## config.mk

```make
export PLATFORM = asap7
export DESIGN_NAME = seq_mem_stream_loader
export DESIGN_NICKNAME = d
export VERILOG_FILES = /design/src/rtl/seq_mem_stream_loader.sv
export SDC_FILE = /design/constraint.sdc
export NUM_CORES = 1
export LEC_CHECK = 0
export BUFFER_PORTS_ARGS = -buffer_cell BUFx2_ASAP7_75t_R
export CORE_MARGIN = 0.5
export CORE_UTILIZATION = 44
export CORNER = BC
export CTS_CLUSTER_DIAMETER = 10
export CTS_CLUSTER_SIZE = 20
export DETAILED_ROUTE_END_ITERATION = 8
export GPL_TIMING_DRIVEN = 0
export PLACE_DENSITY = 0.78
export SYNTH_ARGS = -nofsm -noshare
export SYNTH_HDL_FRONTEND = slang
export SYNTH_SLANG_ARGS = --single-unit
```

## constraint.sdc

```tcl
# times in ps, capacitances in fF
create_clock -name clk -period 185 [get_ports clk]
set_input_delay 37 -clock clk [delete_from_list [all_inputs] [get_ports clk]]
set_output_delay 37 -clock clk [all_outputs]
set_load 10 [all_outputs]
```

## src/rtl/seq_mem_stream_loader.sv

```systemverilog
// seq_mem_stream_loader: streams D0_SIZE*D1_SIZE words row-major into a seq_mem_d2, then hands the ports to main.
// Optional checksum output enabled by defining SEQ_MEM_LOADER_CHECKSUM_EN.
module seq_mem_stream_loader #(
  parameter int D0_SIZE     = 8,
  parameter int D1_SIZE     = 8,
  parameter int D0_IDX_SIZE = 4,
  parameter int D1_IDX_SIZE = 4,
  parameter int WIDTH       = 32
) (
  input  logic                   clk,
  input  logic                   reset,
  input  logic                   start,
  input  logic [WIDTH-1:0]       in_data,
  input  logic                   in_valid,
  output logic                   in_ready,
  output logic [D0_IDX_SIZE-1:0] mem_addr0,
  output logic [D1_IDX_SIZE-1:0] mem_addr1,
  output logic [WIDTH-1:0]       mem_write_data,
  output logic                   mem_write_en,
  output logic                   mem_read_en,
  input  logic                   mem_write_done,
  input  logic [D0_IDX_SIZE-1:0] main_addr0,
  input  logic [D1_IDX_SIZE-1:0] main_addr1,
  input  logic [WIDTH-1:0]       main_write_data,
  input  logic                   main_write_en,
  input  logic                   main_read_en,
  output logic                   go,
  input  logic                   main_done,
  output logic                   busy,
  output logic                   finished
`ifdef SEQ_MEM_LOADER_CHECKSUM_EN
  ,
  output logic [WIDTH-1:0]       checksum
`endif
);
  typedef enum logic [2:0] {IDLE, LOAD, WRITE, RUN, FIN} state_t;
  state_t state, nxt;
  logic [D0_IDX_SIZE-1:0] r;
  logic [D1_IDX_SIZE-1:0] c;
  logic [WIDTH-1:0] wdata;
  logic last_r, last_c;
  assign last_r = r == D0_IDX_SIZE'(D0_SIZE - 1);
  assign last_c = c == D1_IDX_SIZE'(D1_SIZE - 1);
  always_ff @(posedge clk or negedge reset)
    if (!reset) state <= IDLE;
    else state <= nxt;
  always_comb begin
    nxt = state;
    in_ready = 1'b0;
    go = 1'b0;
    finished = 1'b0;
    mem_addr0 = '0;
    mem_addr1 = '0;
    mem_write_data = '0;
    mem_write_en = 1'b0;
    mem_read_en = 1'b0;
    case (state)
      IDLE: nxt = start ? LOAD : IDLE;
      LOAD: begin
        in_ready = 1'b1;
        nxt = in_valid ? WRITE : LOAD;
      end
      WRITE: begin
        mem_addr0 = r;
        mem_addr1 = c;
        mem_write_data = wdata;
        mem_write_en = 1'b1;
        nxt = !mem_write_done ? WRITE : (last_r && last_c) ? RUN : LOAD;
      end
      RUN: begin
        go = 1'b1;
        mem_addr0 = main_addr0;
        mem_addr1 = main_addr1;
        mem_write_data = main_write_data;
        mem_write_en = main_write_en;
        mem_read_en = main_read_en;
        nxt = main_done ? FIN : RUN;
      end
      FIN: begin
        finished = 1'b1;
        nxt = IDLE;
      end
      default: nxt = IDLE;
    endcase
  end
  assign busy = state != IDLE;
  // Counters park at the last cell after the final write so they never exceed the array bounds.
  always_ff @(posedge clk or negedge reset)
    if (!reset) begin
      r <= '0;
      c <= '0;
      wdata <= '0;
    end else begin
      if (state == IDLE && start) begin
        r <= '0;
        c <= '0;
      end
      if (state == LOAD && in_valid) wdata <= in_data;
      if (state == WRITE && mem_write_done && !(last_r && last_c)) begin
        c <= last_c ? '0 : c + 1'b1;
        r <= last_c ? r + 1'b1 : r;
      end
    end
`ifdef SEQ_MEM_LOADER_CHECKSUM_EN
  always_ff @(posedge clk or negedge reset)
    if (!reset) checksum <= '0;
    else if (state == IDLE && start) checksum <= '0;
    else if (state == LOAD && in_valid) checksum <= checksum + in_data;
`endif
endmodule
```

## asap7_excerpts/config.mk

```make
# Some lines of asap7/config.mk
# The design's config.mk overrides what is set with ?=.
export DONT_USE_CELLS          = *x1p*_ASAP7* *xp*_ASAP7*
export DONT_USE_CELLS          += SDF* ICG*
export IO_PLACER_H             ?= M4
export IO_PLACER_V             ?= M5
export MIN_ROUTING_LAYER       ?= M2
export MIN_CLK_ROUTING_LAYER   ?= M4
export MAX_ROUTING_LAYER       ?= M7
```

## asap7_excerpts/tech.lef

```lef
# Some lines of asap7/lef/asap7_tech_1x_201209.lef
LAYER M1
  TYPE ROUTING ;
  DIRECTION VERTICAL ;
  PITCH 0.036 ;
  WIDTH 0.018 ;
END M1
LAYER M2
  TYPE ROUTING ;
  DIRECTION HORIZONTAL ;
  WIDTH 0.018 ;
  PITCH 0.045 0.036 ;
END M2
LAYER M3
  TYPE ROUTING ;
  DIRECTION VERTICAL ;
  PITCH 0.036 ;
  WIDTH 0.018 ;
END M3
LAYER M4
  TYPE ROUTING ;
  DIRECTION HORIZONTAL ;
  PITCH 0.048 ;
  WIDTH 0.024 ;
END M4
LAYER M5
  TYPE ROUTING ;
  DIRECTION VERTICAL ;
  PITCH 0.048 ;
  WIDTH 0.024 ;
END M5
LAYER M6
  TYPE ROUTING ;
  DIRECTION HORIZONTAL ;
  PITCH 0.064 ;
  WIDTH 0.032 ;
END M6
LAYER M7
  TYPE ROUTING ;
  DIRECTION VERTICAL ;
  PITCH 0.064 ;
  WIDTH 0.032 ;
  TYPE ROUTING ;
  DIRECTION VERTICAL ;
END M7
# Some lines of asap7/lef/asap7sc7p5t_28_R_1x_220121a.lef
SITE asap7sc7p5t
  CLASS CORE ;
  SIZE 0.054 BY 0.270 ;
END asap7sc7p5t
```

## asap7_excerpts/setRC.tcl

```tcl
# Some lines of asap7/setRC.tcl
# kohm/um and fF/um, for estimates until the routed wires are extracted.
set_layer_rc -layer M2 -resistance 4.62311E-02 -capacitance 1.84542E-01
set_layer_rc -layer M3 -resistance 3.63251E-02 -capacitance 1.53955E-01
set_layer_rc -layer M4 -resistance 2.03083E-02 -capacitance 1.89434E-01
set_layer_rc -layer M5 -resistance 1.93005E-02 -capacitance 1.71593E-01
set_layer_rc -layer M6 -resistance 1.18619E-02 -capacitance 1.76146E-01
set_layer_rc -layer M7 -resistance 1.25311E-02 -capacitance 1.47030E-01
set_wire_rc -signal -resistance 3.23151E-02 -capacitance 1.73323E-01
set_wire_rc -clock -resistance 5.13971E-02 -capacitance 1.44549E-01
```

## asap7_excerpts/cells.lib

```liberty
/* An excerpt, not the whole library; the values are those that the flow read. It holds, for a
   selection of cell families, the type with the most total area after synthesis of run 1. Some
   cells of the worst setup path after synthesis of run 1 are included. Some of that path's arcs
   have their delay table, in full. Further tables are examples, with their first few index points
   only. Units and nominal conditions, the same in each file, are given once. Other cells,
   attributes and tables are omitted. */
/* asap7/lib/NLDM/asap7sc7p5t_AO_RVT_FF_nldm_211120.lib.gz */
library (asap7sc7p5t_AO_RVT_FF_nldm_211120) {
  delay_model : table_lookup;
  capacitive_load_unit (1,ff);
  leakage_power_unit : "1pW";
  time_unit : "1ps";
  voltage_unit : "1V";
  nom_temperature : 0;
  nom_voltage : 0.77;
  operating_conditions (PVT_0P77V_0C) {
    process : 1;
    temperature : 0;
    voltage : 0.77;
  }
  cell (AO32x1_ASAP7_75t_R) {
    area : 0.11664;
    leakage_power () {
      value : 81.0493;
    }
    pin (Y) {
      direction : output;
      function : "(A1 * A2 * A3) + (B1 * B2)";
    }
    pin (A1) {
      direction : input;
      capacitance : 0.555933;
    }
    pin (A2) {
      direction : input;
      capacitance : 0.469737;
    }
    pin (A3) {
      direction : input;
      capacitance : 0.517448;
    }
    pin (B1) {
      direction : input;
      capacitance : 0.485909;
    }
    pin (B2) {
      direction : input;
      capacitance : 0.443089;
    }
  }
}
/* asap7/lib/NLDM/asap7sc7p5t_INVBUF_RVT_FF_nldm_220122.lib.gz */
library (asap7sc7p5t_INVBUF_RVT_FF_nldm_211120) {
  lu_table_template (delay_template_7x7_x1) {
    variable_1 : input_net_transition;
    variable_2 : total_output_net_capacitance;
  }
  cell (BUFx2_ASAP7_75t_R) {
    area : 0.0729;
    leakage_power () {
      value : 86.9786;
    }
    pin (Y) {
      direction : output;
      function : "A";
    }
    pin (A) {
      direction : input;
      capacitance : 0.577042;
    }
  }
  cell (INVx1_ASAP7_75t_R) {
    area : 0.04374;
    leakage_power () {
      value : 32.6162;
    }
    pin (Y) {
      direction : output;
      function : "!A";
      timing () {
        related_pin : "A";
        timing_sense : negative_unate;
        timing_type : combinational;
        cell_rise (delay_template_7x7_x1) {
          index_1 ("5, 10, 20, 40, 80, 160, 320");
          index_2 ("0.72, 1.44, 2.88, 5.76, 11.52, 23.04, 46.08");
          values ( \
            "5.14806, 7.10554, 10.9386, 18.4988, 33.611, 63.8098, 124.057", \
            "6.61307, 8.77241, 12.5882, 20.1878, 35.2695, 65.3812, 125.717", \
            "8.68634, 11.5546, 16.0743, 23.6779, 38.7117, 68.7532, 129.057", \
            "11.5826, 15.3862, 21.4407, 30.6086, 45.8807, 76.0423, 136.01", \
            "15.5679, 20.7902, 28.861, 41.2033, 59.6935, 89.9615, 149.886", \
            "21.3729, 28.3053, 39.0587, 55.8996, 80.5968, 117.616, 178.899", \
            "30.1036, 39.2435, 53.6985, 75.924, 109.691, 159.007, 233.942" \
          );
        }
      }
    }
    pin (A) {
      direction : input;
      capacitance : 0.683716;
    }
  }
}
/* asap7/lib/NLDM/asap7sc7p5t_SIMPLE_RVT_FF_nldm_211120.lib.gz */
library (asap7sc7p5t_SIMPLE_RVT_FF_nldm_250407) {
  cell (NOR2x1_ASAP7_75t_R) {
    area : 0.08748;
    cell_leakage_power : 45.8729;
    leakage_power () {
      value : 45.8729;
    }
    pin (Y) {
      direction : output;
      function : "(!A * !B)";
    }
    pin (A) {
      direction : input;
      capacitance : 1.08944;
    }
    pin (B) {
      direction : input;
      capacitance : 1.10419;
    }
  }
}
/* asap7/lib/NLDM/asap7sc7p5t_SEQ_RVT_FF_nldm_220123.lib */
library (asap7sc7p5t_SEQ_RVT_FF_nldm_220123) {
  lu_table_template (delay_template_7x7) {
    variable_1 : input_net_transition;
    variable_2 : total_output_net_capacitance;
  }
  power_lut_template (passive_power_template_7x1) {
    variable_1 : input_transition_time;
  }
  cell (DFFASRHQNx1_ASAP7_75t_R) {
    area : 0.37908;
    leakage_power () {
      value : 190.671;
    }
    pin (QN) {
      direction : output;
      function : "IQN";
      timing () {
        related_pin : "CLK";
        timing_sense : non_unate;
        timing_type : rising_edge;
        cell_fall (delay_template_7x7) {
          index_1 ("5, 10, 20, 40, 80, 160, 320");
          index_2 ("0.72, 1.44, 2.88, 5.76, 11.52, 23.04, 46.08");
          values ( \
            "36.5224, 40.4407, 46.7566, 56.3899, 71.9257, 99.6584, 153.253", \
            "38.0546, 41.9779, 48.2945, 57.9249, 73.4601, 101.169, 154.744", \
            "40.8568, 44.7739, 51.0991, 60.73, 76.2625, 103.966, 157.508", \
            "45.0069, 48.9207, 55.2367, 64.8754, 80.4174, 108.155, 161.747", \
            "50.5199, 54.4289, 60.7485, 70.3828, 85.9414, 113.695, 167.257", \
            "57.7569, 61.6462, 67.9493, 77.5765, 93.1119, 120.851, 174.49", \
            "66.8251, 70.6945, 76.9778, 86.5942, 102.135, 129.85, 183.41" \
          );
        }
      }
    }
    pin (CLK) {
      direction : input;
      capacitance : 0.503152;
      internal_power () {
        when : "(!D * !RESETN * !SETN * !QN)";
        rise_power (passive_power_template_7x1) {
          index_1 ("5, 10");
          values ( \
            "0.3345, 0.32966" \
          );
        }
      }
    }
    pin (D) {
      direction : input;
      capacitance : 0.623429;
    }
    pin (RESETN) {
      direction : input;
      capacitance : 0.802909;
    }
    pin (SETN) {
      direction : input;
      capacitance : 1.16446;
    }
    ff (IQN,IQNN) {
      clear : "!SETN";
      clocked_on : "CLK";
      next_state : "!D";
      preset : "!RESETN";
    }
  }
}
```

# [Use of the excerpt's cells after synthesis of run 1]
[synth_cells_by_type] lib_cell="DFFASRHQNx1" n=43 area_um2=16.300
[synth_cells_by_type] lib_cell="AO32x1" n=41 area_um2=4.782
[synth_cells_by_type] lib_cell="NOR2x1" n=33 area_um2=2.887
[synth_cells_by_type] lib_cell="INVx1" n=47 area_um2=2.056
[synth_cells_by_type] lib_cell="BUFx2" n=14 area_um2=1.021
[synth_cells_by_type] lib_cell="other types (27)" n=87 area_um2=8.456
[synth_cells_by_type] lib_cell="total" n=265 area_um2=35.502

# [Cell delays on the worst setup path before layout of run 1]
# OpenSTA, ideal clock, no wires.
[synth_launch] path_kind="register -> output" launch_clock_arrival_ps=0.0
[synth_path_arcs] lib_cell="DFFASRHQNx1" arc="CLK->QN" edges="rise->fall" in_slew_ps=0.0 fanout=6 load_fF=3.83 arc_delay_ps=48.4
[synth_path_arcs] lib_cell="INVx1" arc="A->Y" edges="fall->rise" in_slew_ps=31.4 fanout=9 load_fF=5.12 arc_delay_ps=25.7
[synth_path_arcs] lib_cell="AND3x1" arc="C->Y" edges="rise->rise" in_slew_ps=36.1 fanout=9 load_fF=4.81 arc_delay_ps=33.0
[synth_path_arcs] lib_cell="BUFx3" arc="A->Y" edges="rise->rise" in_slew_ps=32.8 fanout=10 load_fF=14.55 arc_delay_ps=30.8
[synth_path_arcs] lib_cell="AO32x1" arc="B1->Y" edges="rise->rise" in_slew_ps=32.3 fanout=1 load_fF=10.00 arc_delay_ps=50.6
[synth_capture] arrival_ps=188.5 required_time_ps=148.0 path_slack_ps=-40.5

==> out/summary.txt, run 1 <==
Area growth syn-to-layout: 58.3%
Crit Path Max Fanout: 10
Seq/Total Area, Yosys: 45.9%
Die Ht: 9.98 microns
vias in the first global route: 3,346
Slew @ Worst Pin: 142 ps
clock root cell: BUFx2
WS Path Type: reg -> out
Max Buffers Root-to-Sink: 2
Top Family by Delay on Critical Path: buffers and inverters
pins over their slew limit: 0
CP endpoint: mem_write_data[12]
Slew Limit Headroom: 55.6%
setup TNS: -2024 ps
M2 Wirelength: 300 microns
Avg Cell Area, Syn: 0.134 sq um
Max stage delay cell, worst path: DFFASRHQNx1
most used cell, CP: BUFx3
HP Class: in -> reg
Worst IR Drop VDD: 0.0150 V
post-route setup slack: -52.0 ps
status: finished with violations
Synthesis Warnings: 1
Syn Std Cell Area: 35.5 sq um
IO Count: 126
first-pass GRT wire length: 1.46 mm
Clock Latency Late Sink: 39 ps
CTS Buf Count: 5
Seq cells post-synth: 43
nets@finish: 534
minimum clock period after layout: 237 ps
Worst setup SP type: flip-flop
Routed Antenna Nets: 0
post-placement cell area: 49.3 sq um
initial drt markers: 64
Final Skew: 3.33 ps
# rows: 33
register-to-register setup slack: -7 ps
pre-CTS WS: -28.5 ps
fmax: 4220 MHz
DRC: 0
core box area: 79.4 sq um
Final period util: 128%
share of cells above drive strength 1: 51.1%
worst r2r src: state[0]
R2R depth: 7
Die X-Extent: 9.98 microns
wire length on M3: 476 microns
vias per cell: 6.64
design area: 56.2 sq um
number of distinct library cells after synthesis: 32
drt wl/cell: 1.80 microns
RSZ-0062 raised after global routing: true
crit path capture type: output pin
Worst EP arrival: 200 ps
Starting Density: 44.7%
Layout Cells excl Fill: 520
failing checks: negative setup slack
DRT Wirelength: 934 microns
Placer Congestion: 0.576
max-cap viol count: 0
GRT Util Overall: 11.4%
GRT Residual Overflow: 0
Final setup viols: 48
clock sinks: 43
pin count of the biggest net entering global routing: 44
worst path cell trace: BUFx3, AND2x4, BUFx3, AO32x2, BUFx6f
r2r endpoint: r[0]
Pre-Repair DR Iteration Count: 4
CTS tree: built
final core occ: 70.8%
gate count after technology mapping: 265
routed vias: 3,451
CTS clk-pin slew, worst paths: 27 ps
Buf/Inv on CP: 3
ant diodes: 0
H-Tree Depth: 2
Port Buffers: 125
slowest stage delay, CP: 49 ps
leakage power: 33.6 nW
Hold Path Stages: 2
worst setup path start: state[0]
placed cells: 498
DP Wirelength: 641 microns
WP depth: 5
PD cells: 46,300 nW/um^2
CTS Hold Bufs: 0
CP required: 148 ps
M4 Routed Length: 97 microns
Final Hold Viols: 0
area of the die: 99.6 sq um
## area by class of cell
type / instances / area, sq um
clock buffers: 7 / 0.773
repair buffers: 140 / 14.5
well taps: 66 / 1.92
flip-flops and latches: 43 / 16.3
plain buffers: 20 / 2.33
inverters: 47 / 2.11
fillers: 404 / 23.2
multi-input cells: 154 / 16.4
tie cells: 43 / 1.88
## power breakdown
| part | switching, mW | internal (mW) |
|---|---|---|
| Combinational | 0.929 | 0.827 |
| Sequential | 0.114 | 0.527 |
| Clock | 0.107 | 0.0975 |
| Total | 1.15 | 1.45 |
## cell usage in the layout, fill, tap and decap left out, types with 3 or more instances in the layout
| cell | n |
|---|---|
| NOR2x1 | 33 |
| OR3x1 | 6 |
| AO32x2 | 37 |
| BUFx2 | 88 |
| INVx2 | 4 |
| AND3x4 | 3 |
| DFFASRHQNx1 | 43 |
| OA211x2 | 4 |
| BUFx3 | 15 |
| AO21x1 | 33 |
| AO32x1 | 5 |
| AND3x1 | 5 |
| BUFx12f | 4 |
| TIEHIx1 | 43 |
| AND2x2 | 5 |
| BUFx6f | 56 |
| INVx1 | 43 |
| NAND2x1 | 3 |
## cells by family after synthesis
logic type                after synthesis  share of synthesized area, %
AOI/OAI and AO/OA                      85                          25.3
xor gates and xnor gates                2                         0.903
buffers and inverters                  67                          10.6
DFF                                    43                          45.9
other                                   1                         0.123
and+or+nand+nor                        67                          17.2
## per-stage QoR
step	hold slack (ps)	total power, mW
floorplan	20.1	1.77
global placement	51.4	2.03
detailed placement	51.8	2.03
CTS	5.83	2.54
global route	4.32	2.67
finish	6.56	2.60
## worst min-delay path by stage
stage / slack [ps] / endpoint / start
2_1_floorplan: 20 / c[0] / reset
3_3_place_gp: 51 / wdata[13] / wdata[13]
3_5_place_dp: 52 / wdata[17] / in_data[17]
4_1_cts: 6 / wdata[27] / in_data[27]
5_1_grt: 4 / wdata[5] / in_data[5]
6_report: 7 / wdata[5] / in_data[5]
## Yosys cell counts (all sizes together)
cell	number	area share, %
AO221	1	0.41
AND2	7	1.7
BUF	20	4.8
AO32	42	14
OA21	2	0.57
AND3	8	2.0
AND4	2	0.62
OR5	2	0.70
OR3	7	1.8
NAND2	4	1.1
OR4	1	0.29
OR2	1	0.25
TIEHI	1	0.12
NOR2	33	8.1
AO21	34	8.4
OA211	4	1.3
AO22	1	0.37
DFFASRHQN	43	46
XOR2	1	0.45
XNOR2	1	0.45
AND5	2	0.66
OAI21	1	0.33
INV	47	5.8
## state kept, by name (all words and copies together), names as in the netlist
| signal | cells |
|---|---|
| c | 4 |
| state | 3 |
| wdata | 32 |
| r | 4 |
## layer usage
metal  vias to the layer above  global-route usage (%)  part of all wire [%]
M7                           -                       0                     0
M6                           0                       0                     0
M5                           2                    4.79                   6.3
M4                          91                    4.04                    10
M3                         263                    23.4                    51
M2                        1826                    23.7                    32
M1                        1269                       -                     -
## what timing repair did
action / 4_1_cts / 5_1_grt
setup endpoints to repair: 46 / 50
cloned: 0 / 1
setup buffers: 12 / 2
gates resized for setup: 162 / 13
pin swaps: 4 / 21
(Power assumes the default switching activity.)
==> run 2, diff against run 1 <==
--- a/config.mk
+++ b/config.mk
@@ -13,7 +13,7 @@
 export CTS_CLUSTER_SIZE = 20
 export DETAILED_ROUTE_END_ITERATION = 8
 export GPL_TIMING_DRIVEN = 0
-export PLACE_DENSITY = 0.78
+export PLACE_DENSITY = 0.86
 export SYNTH_ARGS = -nofsm -noshare
 export SYNTH_HDL_FRONTEND = slang
 export SYNTH_SLANG_ARGS = --single-unit
==> run 2 against run 1 <==
Effect of this change:
- the run still ends with negative setup slack unresolved
- combinational power down 3%
- global-route usage increased by 0.58 points
- final cell count shrank 0.77%
- flip-flop and latch count unchanged
- non-clock buffer count fell by 4
- register-to-register slack better by 4 ps
- sequential power increased by 0.8%
- first-iteration DRC count fell by 14%
==> out/summary.txt, run 2 (synthesized netlist as in run 1, its figures left out) <==
DRC: 0 (unchanged)
M4 Routed Length: 127 microns (was 97 microns)
post-placement cell area: 49.3 sq um (unchanged)
Sw Share: 44.9% (was 44.2%)
IO Count: 126 (unchanged)
register-to-register setup slack: -3 ps (was -7 ps)
HP Start: in_data[27] (was in_data[5])
CTS clk-pin slew, worst paths: 27 ps (about the same)
Slew @ Worst Pin: 146 ps (was 142 ps)
GRT Util Overall: 12.0% (was 11.4%)
Crit Path Max Fanout: 10 (unchanged)
post-route setup slack: -46.9 ps (was -52.0 ps)
max FFs per register: 32 (unchanged)
wire length on M3: 478 microns (was 476 microns)
HP Class: in -> reg (unchanged)
Area growth syn-to-layout: 55.9% (was 58.3%)
RSZ-0062 raised after global routing: true (unchanged)
Die Ht: 9.98 microns (unchanged)
Worst setup SP type: flip-flop (unchanged)
fmax: 4310 MHz (was 4220 MHz)
vias per cell: 6.46 (was 6.64)
CTS Hold Bufs: 0 (unchanged)
GRT Residual Overflow: 0 (unchanged)
WS Path Type: reg -> out (unchanged)
CTS tree: built (unchanged)
Die X-Extent: 9.98 microns (unchanged)
Layout Cells excl Fill: 516 (was 520)
initial drt markers: 55 (was 64)
H-Tree Depth: 2 (unchanged)
worst r2r src: r[0] (was state[0])
clock share of power: 8.1% (was 7.9%)
Clock Latency Late Sink: 40 ps (was 39 ps)
status: finished with violations (unchanged)
Seq pwr share: 25.3% (was 24.6%)
Port Buffers: 125 (unchanged)
drt wl/cell: 1.86 microns (was 1.80 microns)
commonest cells after routing, fill and taps aside: BUFx2 (87), BUFx6f (55), INVx1 (44) (was BUFx2 (88), BUFx6f (56), INVx1 (43), DFFASRHQNx1 (43), TIEHIx1 (43))
core box area: 79.4 sq um (unchanged)
ant diodes: 0 (unchanged)
Regs by FF count: wdata: 32 flops, c: 4 flops, r: 4 flops (unchanged)
max-cap viol count: 0 (unchanged)
Worst IR Drop VDD: 0.0155 V (was 0.0150 V)
DRT Wirelength: 960 microns (was 934 microns)
share of cells above drive strength 1: 50.4% (was 51.1%)
Placer Congestion: 0.571 (was 0.576)
Routed Antenna Nets: 0 (unchanged)
minimum clock period after layout: 232 ps (was 237 ps)
first-pass GRT wire length: 1.53 mm (was 1.46 mm)
PD cells: 46,200 nW/um^2 (was 46,300 nW/um^2)
r2r endpoint: c[1] (was r[0])
Final Skew: 3.81 ps (was 3.33 ps)
Final period util: 125% (was 128%)
NetSw: 1.15 mW (about the same)
vias in the first global route: 3,343 (was 3,346)
failing checks: negative setup slack (unchanged)
Pre-Repair DR Iteration Count: 4 (unchanged)
design area: 55.3 sq um (was 56.2 sq um)
nets@finish: 530 (was 534)
DP Wirelength: 677 microns (was 641 microns)
routed vias: 3,333 (was 3,451)
Starting Density: 44.7% (unchanged)
clock sinks: 43 (unchanged)
CP required: 148 ps (about the same)
area of the die: 99.6 sq um (unchanged)
Hold Slack: 6.55 ps (was 6.56 ps)
Final Hold Viols: 0 (unchanged)
R2R depth: 5 (was 7)
placed cells: 498 (unchanged)
Int Power: 1.41 mW (was 1.45 mW)
Combinational Power Share: 66.7% (was 67.5%)
register name with the most flops: wdata (unchanged)
pins over their slew limit: 0 (unchanged)
leakage power: 32.8 nW (was 33.6 nW)
# rows: 33 (unchanged)
Max Buffers Root-to-Sink: 2 (unchanged)
Final setup viols: 47 (was 48)
M2 Wirelength: 311 microns (was 300 microns)
pin count of the biggest net entering global routing: 44 (unchanged)
Slew Limit Headroom: 54.2% (was 55.6%)
commonest non-fill, non-tap cell in the layout: BUFx2 (unchanged)
Worst EP arrival: 195 ps (was 200 ps)
crit path capture type: output pin (unchanged)
clock root cell: BUFx2 (unchanged)
Hold Path Stages: 2 (unchanged)
WHS Endpoint: wdata[27] (was wdata[5])
CTS Buf Count: 5 (unchanged)
## run 2: per-stage QoR
stage / utilization [%] / TNS (ps) / power, mW / setup slack (ps)
6_report: 69.7 / -1885 / 2.56 / -46.9
5_1_grt: 69.7 / -2151 / 2.62 / -52.6
4_1_cts: 68.5 / -1812 / 2.49 / -44.1
3_5_place_dp: 62.1 / -1076 / 2.04 / -30.4
3_3_place_gp: 62.1 / -1043 / 2.02 / -30.0
2_1_floorplan: - / -166 / 1.77 / -4.72
## run 2: per-layer routing
metal | up-vias | track usage (%) | part of all wire [%]
M5 | 0 | 3.81 | 4.4
M4 | 63 | 4.78 | 13
M1 | 1261 | - | -
M2 | 1700 | 26.0 | 32
M6 | 0 | 0 | 0
M3 | 309 | 24.1 | 50
M7 | - | 0 | 0
## run 2: worst max-delay path by stage
stage	from	end	slack [ps]	cells after the start
after floorplan	state[1]	mem_addr0[0]	-5	4
after global routing	state[1]	mem_write_data[3]	-53	5
after global placement	state[1]	mem_write_data[6]	-30	5
after detailed placement	state[1]	mem_write_data[29]	-30	5
final	state[1]	mem_write_data[3]	-47	5
after CTS	state[2]	mem_write_data[29]	-44	4
## run 2: worst max-delay path, stage by stage, from the launching register on
cell and delay (ps):
DFFASRHQNx1 50, INVx2 10, AND3x4 27, BUFx6f 17
AO32x2 29, BUFx6f 17
## run 2: cell type report
cell class,count,area (sq um)
fillers,416,24.0
flip-flops and latches,43,16.3
multi-input cells,154,16.3
repair buffers,136,13.7
plain buffers,20,2.41
inverters,47,2.10
well taps,66,1.92
tie cells,43,1.88
clock buffers,7,0.773
## run 2: timing repair
item / CTS / global route
gates cloned: 0 / 1
setup endpoints to repair: 47 / 76
pin swaps: 3 / 5
resized for setup: 147 / 23
setup buffers: 7 / 4
## run 2: power by group through the flow
stage	Combinational (mW)	Sequential, mW	Clock (mW)
after detailed placement	1.38	0.660	0
final	1.70	0.646	0.206
after global placement	1.37	0.658	0
after CTS	1.64	0.644	0.208
after floorplan	1.13	0.646	0
after global routing	1.75	0.654	0.218
==> run 3, diff against run 2 <==
--- a/config.mk
+++ b/config.mk
@@ -14,6 +14,7 @@
 export DETAILED_ROUTE_END_ITERATION = 8
 export GPL_TIMING_DRIVEN = 0
 export PLACE_DENSITY = 0.86
+export SETUP_SLACK_MARGIN = 15.0
 export SYNTH_ARGS = -nofsm -noshare
 export SYNTH_HDL_FRONTEND = slang
 export SYNTH_SLANG_ARGS = --single-unit
==> run 3 against run 2 <==
Effect of this change:
- the flow still finishes with violations (negative setup slack)
- clock-buffer cell count grew 1
- final cell count grew 3.5%
- clock skew up 0.14 ps
- final area increased by 8.8%
- routed wire length increased by 11%
- utilization grew 6.2 points
- worst setup slack worse by 4.0 ps
- combinational power grew 16%
- global-route usage increased by 0.74 points
- register-to-register slack worse by 9 ps
- sequential power grew 4.6%
- non-clock buffer count up 17
- critical endpoint is now mem_write_data[21]
- largest power group unchanged
==> out/summary.txt, run 3 (synthesized netlist as in run 1, its figures left out) <==
status: finished with violations (unchanged)
failing checks: negative setup slack (unchanged)
GR peak layer: M2 (unchanged)
Pre-Repair DR Iteration Count: 3 (was 4)
pin count of the biggest net entering global routing: 44 (unchanged)
commonest non-fill, non-tap cell in the layout: BUFx2 (unchanged)
Die Ht: 9.98 microns (unchanged)
placed cells: 498 (unchanged)
DRT Wirelength: 1.07 mm (was 960 microns)
Worst IR Drop VDD: 0.0156 V (was 0.0155 V)
core box area: 79.4 sq um (unchanged)
vias in the first global route: 3,489 (was 3,343)
Slew @ Worst Pin: 152 ps (was 146 ps)
Worst setup SP type: flip-flop (unchanged)
Slew Limit Headroom: 52.4% (was 54.2%)
max FFs per register: 32 (unchanged)
PD cells: 47,400 nW/um^2 (was 46,200 nW/um^2)
CTS Buf Count: 5 (unchanged)
Layout Cells excl Fill: 534 (was 516)
Die X-Extent: 9.98 microns (unchanged)
leakage power: 38.0 nW (was 32.8 nW)
M4 usage: 5.44% (was 4.78%)
nets@finish: 547 (was 530)
CP required: 148 ps (about the same)
Final setup viols: 83 (was 47)
vias per cell: 6.85 (was 6.46)
HP Class: in -> reg (unchanged)
commonest cells after routing, fill and taps aside: BUFx2 (89), BUFx6f (59), INVx1 (43), DFFASRHQNx1 (43), TIEHIx1 (43) (was BUFx2 (87), BUFx6f (55), INVx1 (44))
Final Skew: 3.95 ps (was 3.81 ps)
Final Hold Viols: 0 (unchanged)
RSZ-0062 raised after global routing: true (unchanged)
Top Family by Delay on Critical Path: flip-flops (unchanged)
GRT Util Overall: 12.7% (was 12.0%)
Starting Density: 44.7% (unchanged)
DP Wirelength: 673 microns (was 677 microns)
Regs by FF count: wdata: 32 flops, c: 4 flops, r: 4 flops (unchanged)
initial drt markers: 69 (was 55)
DRC: 0 (unchanged)
register name with the most flops: wdata (unchanged)
share of cells above drive strength 1: 57.5% (was 50.4%)
Max stage delay cell, worst path: DFFASRHQNx1 (unchanged)
Port Buffers: 125 (unchanged)
CTS clk-pin slew, worst paths: 29 ps (was 27 ps)
IO Count: 126 (unchanged)
Clock Latency Late Sink: 40 ps (about the same)
CTS tree: built (unchanged)
GRT Residual Overflow: 0 (unchanged)
H-Tree Depth: 2 (unchanged)
worst path cell trace: INVx2, AND3x4, BUFx6f, AO32x2, BUFx6f (unchanged)
global routing M3 resource utilization: 26.2% (was 24.1%)
Buf/Inv on CP: 3 (unchanged)
CTS Hold Bufs: 0 (unchanged)
Area growth syn-to-layout: 69.7% (was 55.9%)
WS Path Type: reg -> out (unchanged)
Worst EP arrival: 199 ps (was 195 ps)
pins over their slew limit: 0 (unchanged)
clock root cell: BUFx2 (unchanged)
post-route setup slack: -50.9 ps (was -46.9 ps)
clock sinks: 43 (unchanged)
# rows: 33 (unchanged)
routed vias: 3,657 (was 3,333)
most used cell, CP: BUFx6f (unchanged)
drt wl/cell: 2.00 microns (was 1.86 microns)
Placer Congestion: 0.566 (was 0.571)
first-pass GRT wire length: 1.61 mm (was 1.53 mm)
fmax: 4240 MHz (was 4310 MHz)
area of the die: 99.6 sq um (unchanged)
crit path capture type: output pin (unchanged)
Final period util: 128% (was 125%)
max-cap viol count: 0 (unchanged)
Max Buffers Root-to-Sink: 2 (unchanged)
Hold Slack: 5.05 ps (was 6.55 ps)
slowest stage delay, CP: 56 ps (was 50 ps)
ant diodes: 0 (unchanged)
GR Util M2: 27.0% (was 26.0%)
minimum clock period after layout: 236 ps (was 232 ps)
Crit Path Max Fanout: 10 (unchanged)
Routed Antenna Nets: 0 (unchanged)
==> run 3: cell types whose count changed in the layout (fill, tap and decap cells not counted), sizes merged <==
cell,change
BUF,+18
==> run 3: final cells by class <==
class / count / area (sq um)
Sequential cell: 43 / 16.3
Timing Repair Buffer: 153 / 16.3
Tie cell: 43 / 1.88
Inverter: 47 / 2.11
Fill cell: 360 / 19.2
Multi-Input combinational cell: 154 / 17.8
Clock buffer: 8 / 0.744
Buffer: 20 / 3.25
Tap cell: 66 / 1.92
==> run 3: worst paths after layout <==
path / to / startpoint / depth (start not counted) / slack (ps)
worst max-delay path: mem_write_data[21] / state[0] / 5 / -51
worst min-delay path: wdata[16] / in_data[16] / 2 / 5
worst max register to register: wdata[10] / state[0] / 8 / -12
worst min register to register: wdata[13] / wdata[13] / 2 / 51
max in group asynchronous: c[1] / reset / 1 / 131
min in group asynchronous: wdata[24] / reset / 1 / 15
==> run 3: metrics by stage <==
step | setup TNS, ps | util, % | setup WS, ps | total power [mW] | instance area [sq um]
finish | -2333 | 75.9 | -50.9 | 2.85 | 60.2
CTS | -1894 | 73.3 | -46.6 | 2.70 | 58.2
detailed placement | -1043 | 62.1 | -29.9 | 2.04 | 49.3
global route | -2736 | 75.9 | -56.4 | 2.92 | 60.2
floorplan | -168 | - | -4.72 | 1.77 | 38.3
global placement | -1015 | 62.1 | -29.3 | 2.03 | 49.3
==> run 3: repair_timing <==
action / in CTS / in global routing
resized for setup: 202 / 25
setup endpoints to repair: 83 / 87
setup buffers: 15 / 5
pin swaps: 20 / 20
gates cloned: 5 / 3
==> run 3: report_power, final <==
group | switching (mW) | total (mW) | internal (mW) | leakage, nW
combinational | 0.997 | 1.98 | 0.982 | 32.7
sequential | 0.149 | 0.676 | 0.527 | 4.81
clock | 0.112 | 0.199 | 0.0869 | 0.533
total | 1.26 | 2.85 | 1.60 | 38.0
==> run 3: layer usage <==
metal	wire length [microns]	share of wire (%)
M4	145	14
M5	42	3.9
M6	0	0
M2	337	32
M7	0	0
M3	540	51
==> run 3: worst register-to-register path: stages, from the launching register on <==
cell and delay (ps):
DFFASRHQNx1 57, INVx2 12, BUFx3 15, BUFx6f 12, AND4x2 28, BUFx6f 20, BUFx12f 26, NOR2x2 8
AO21x1 17
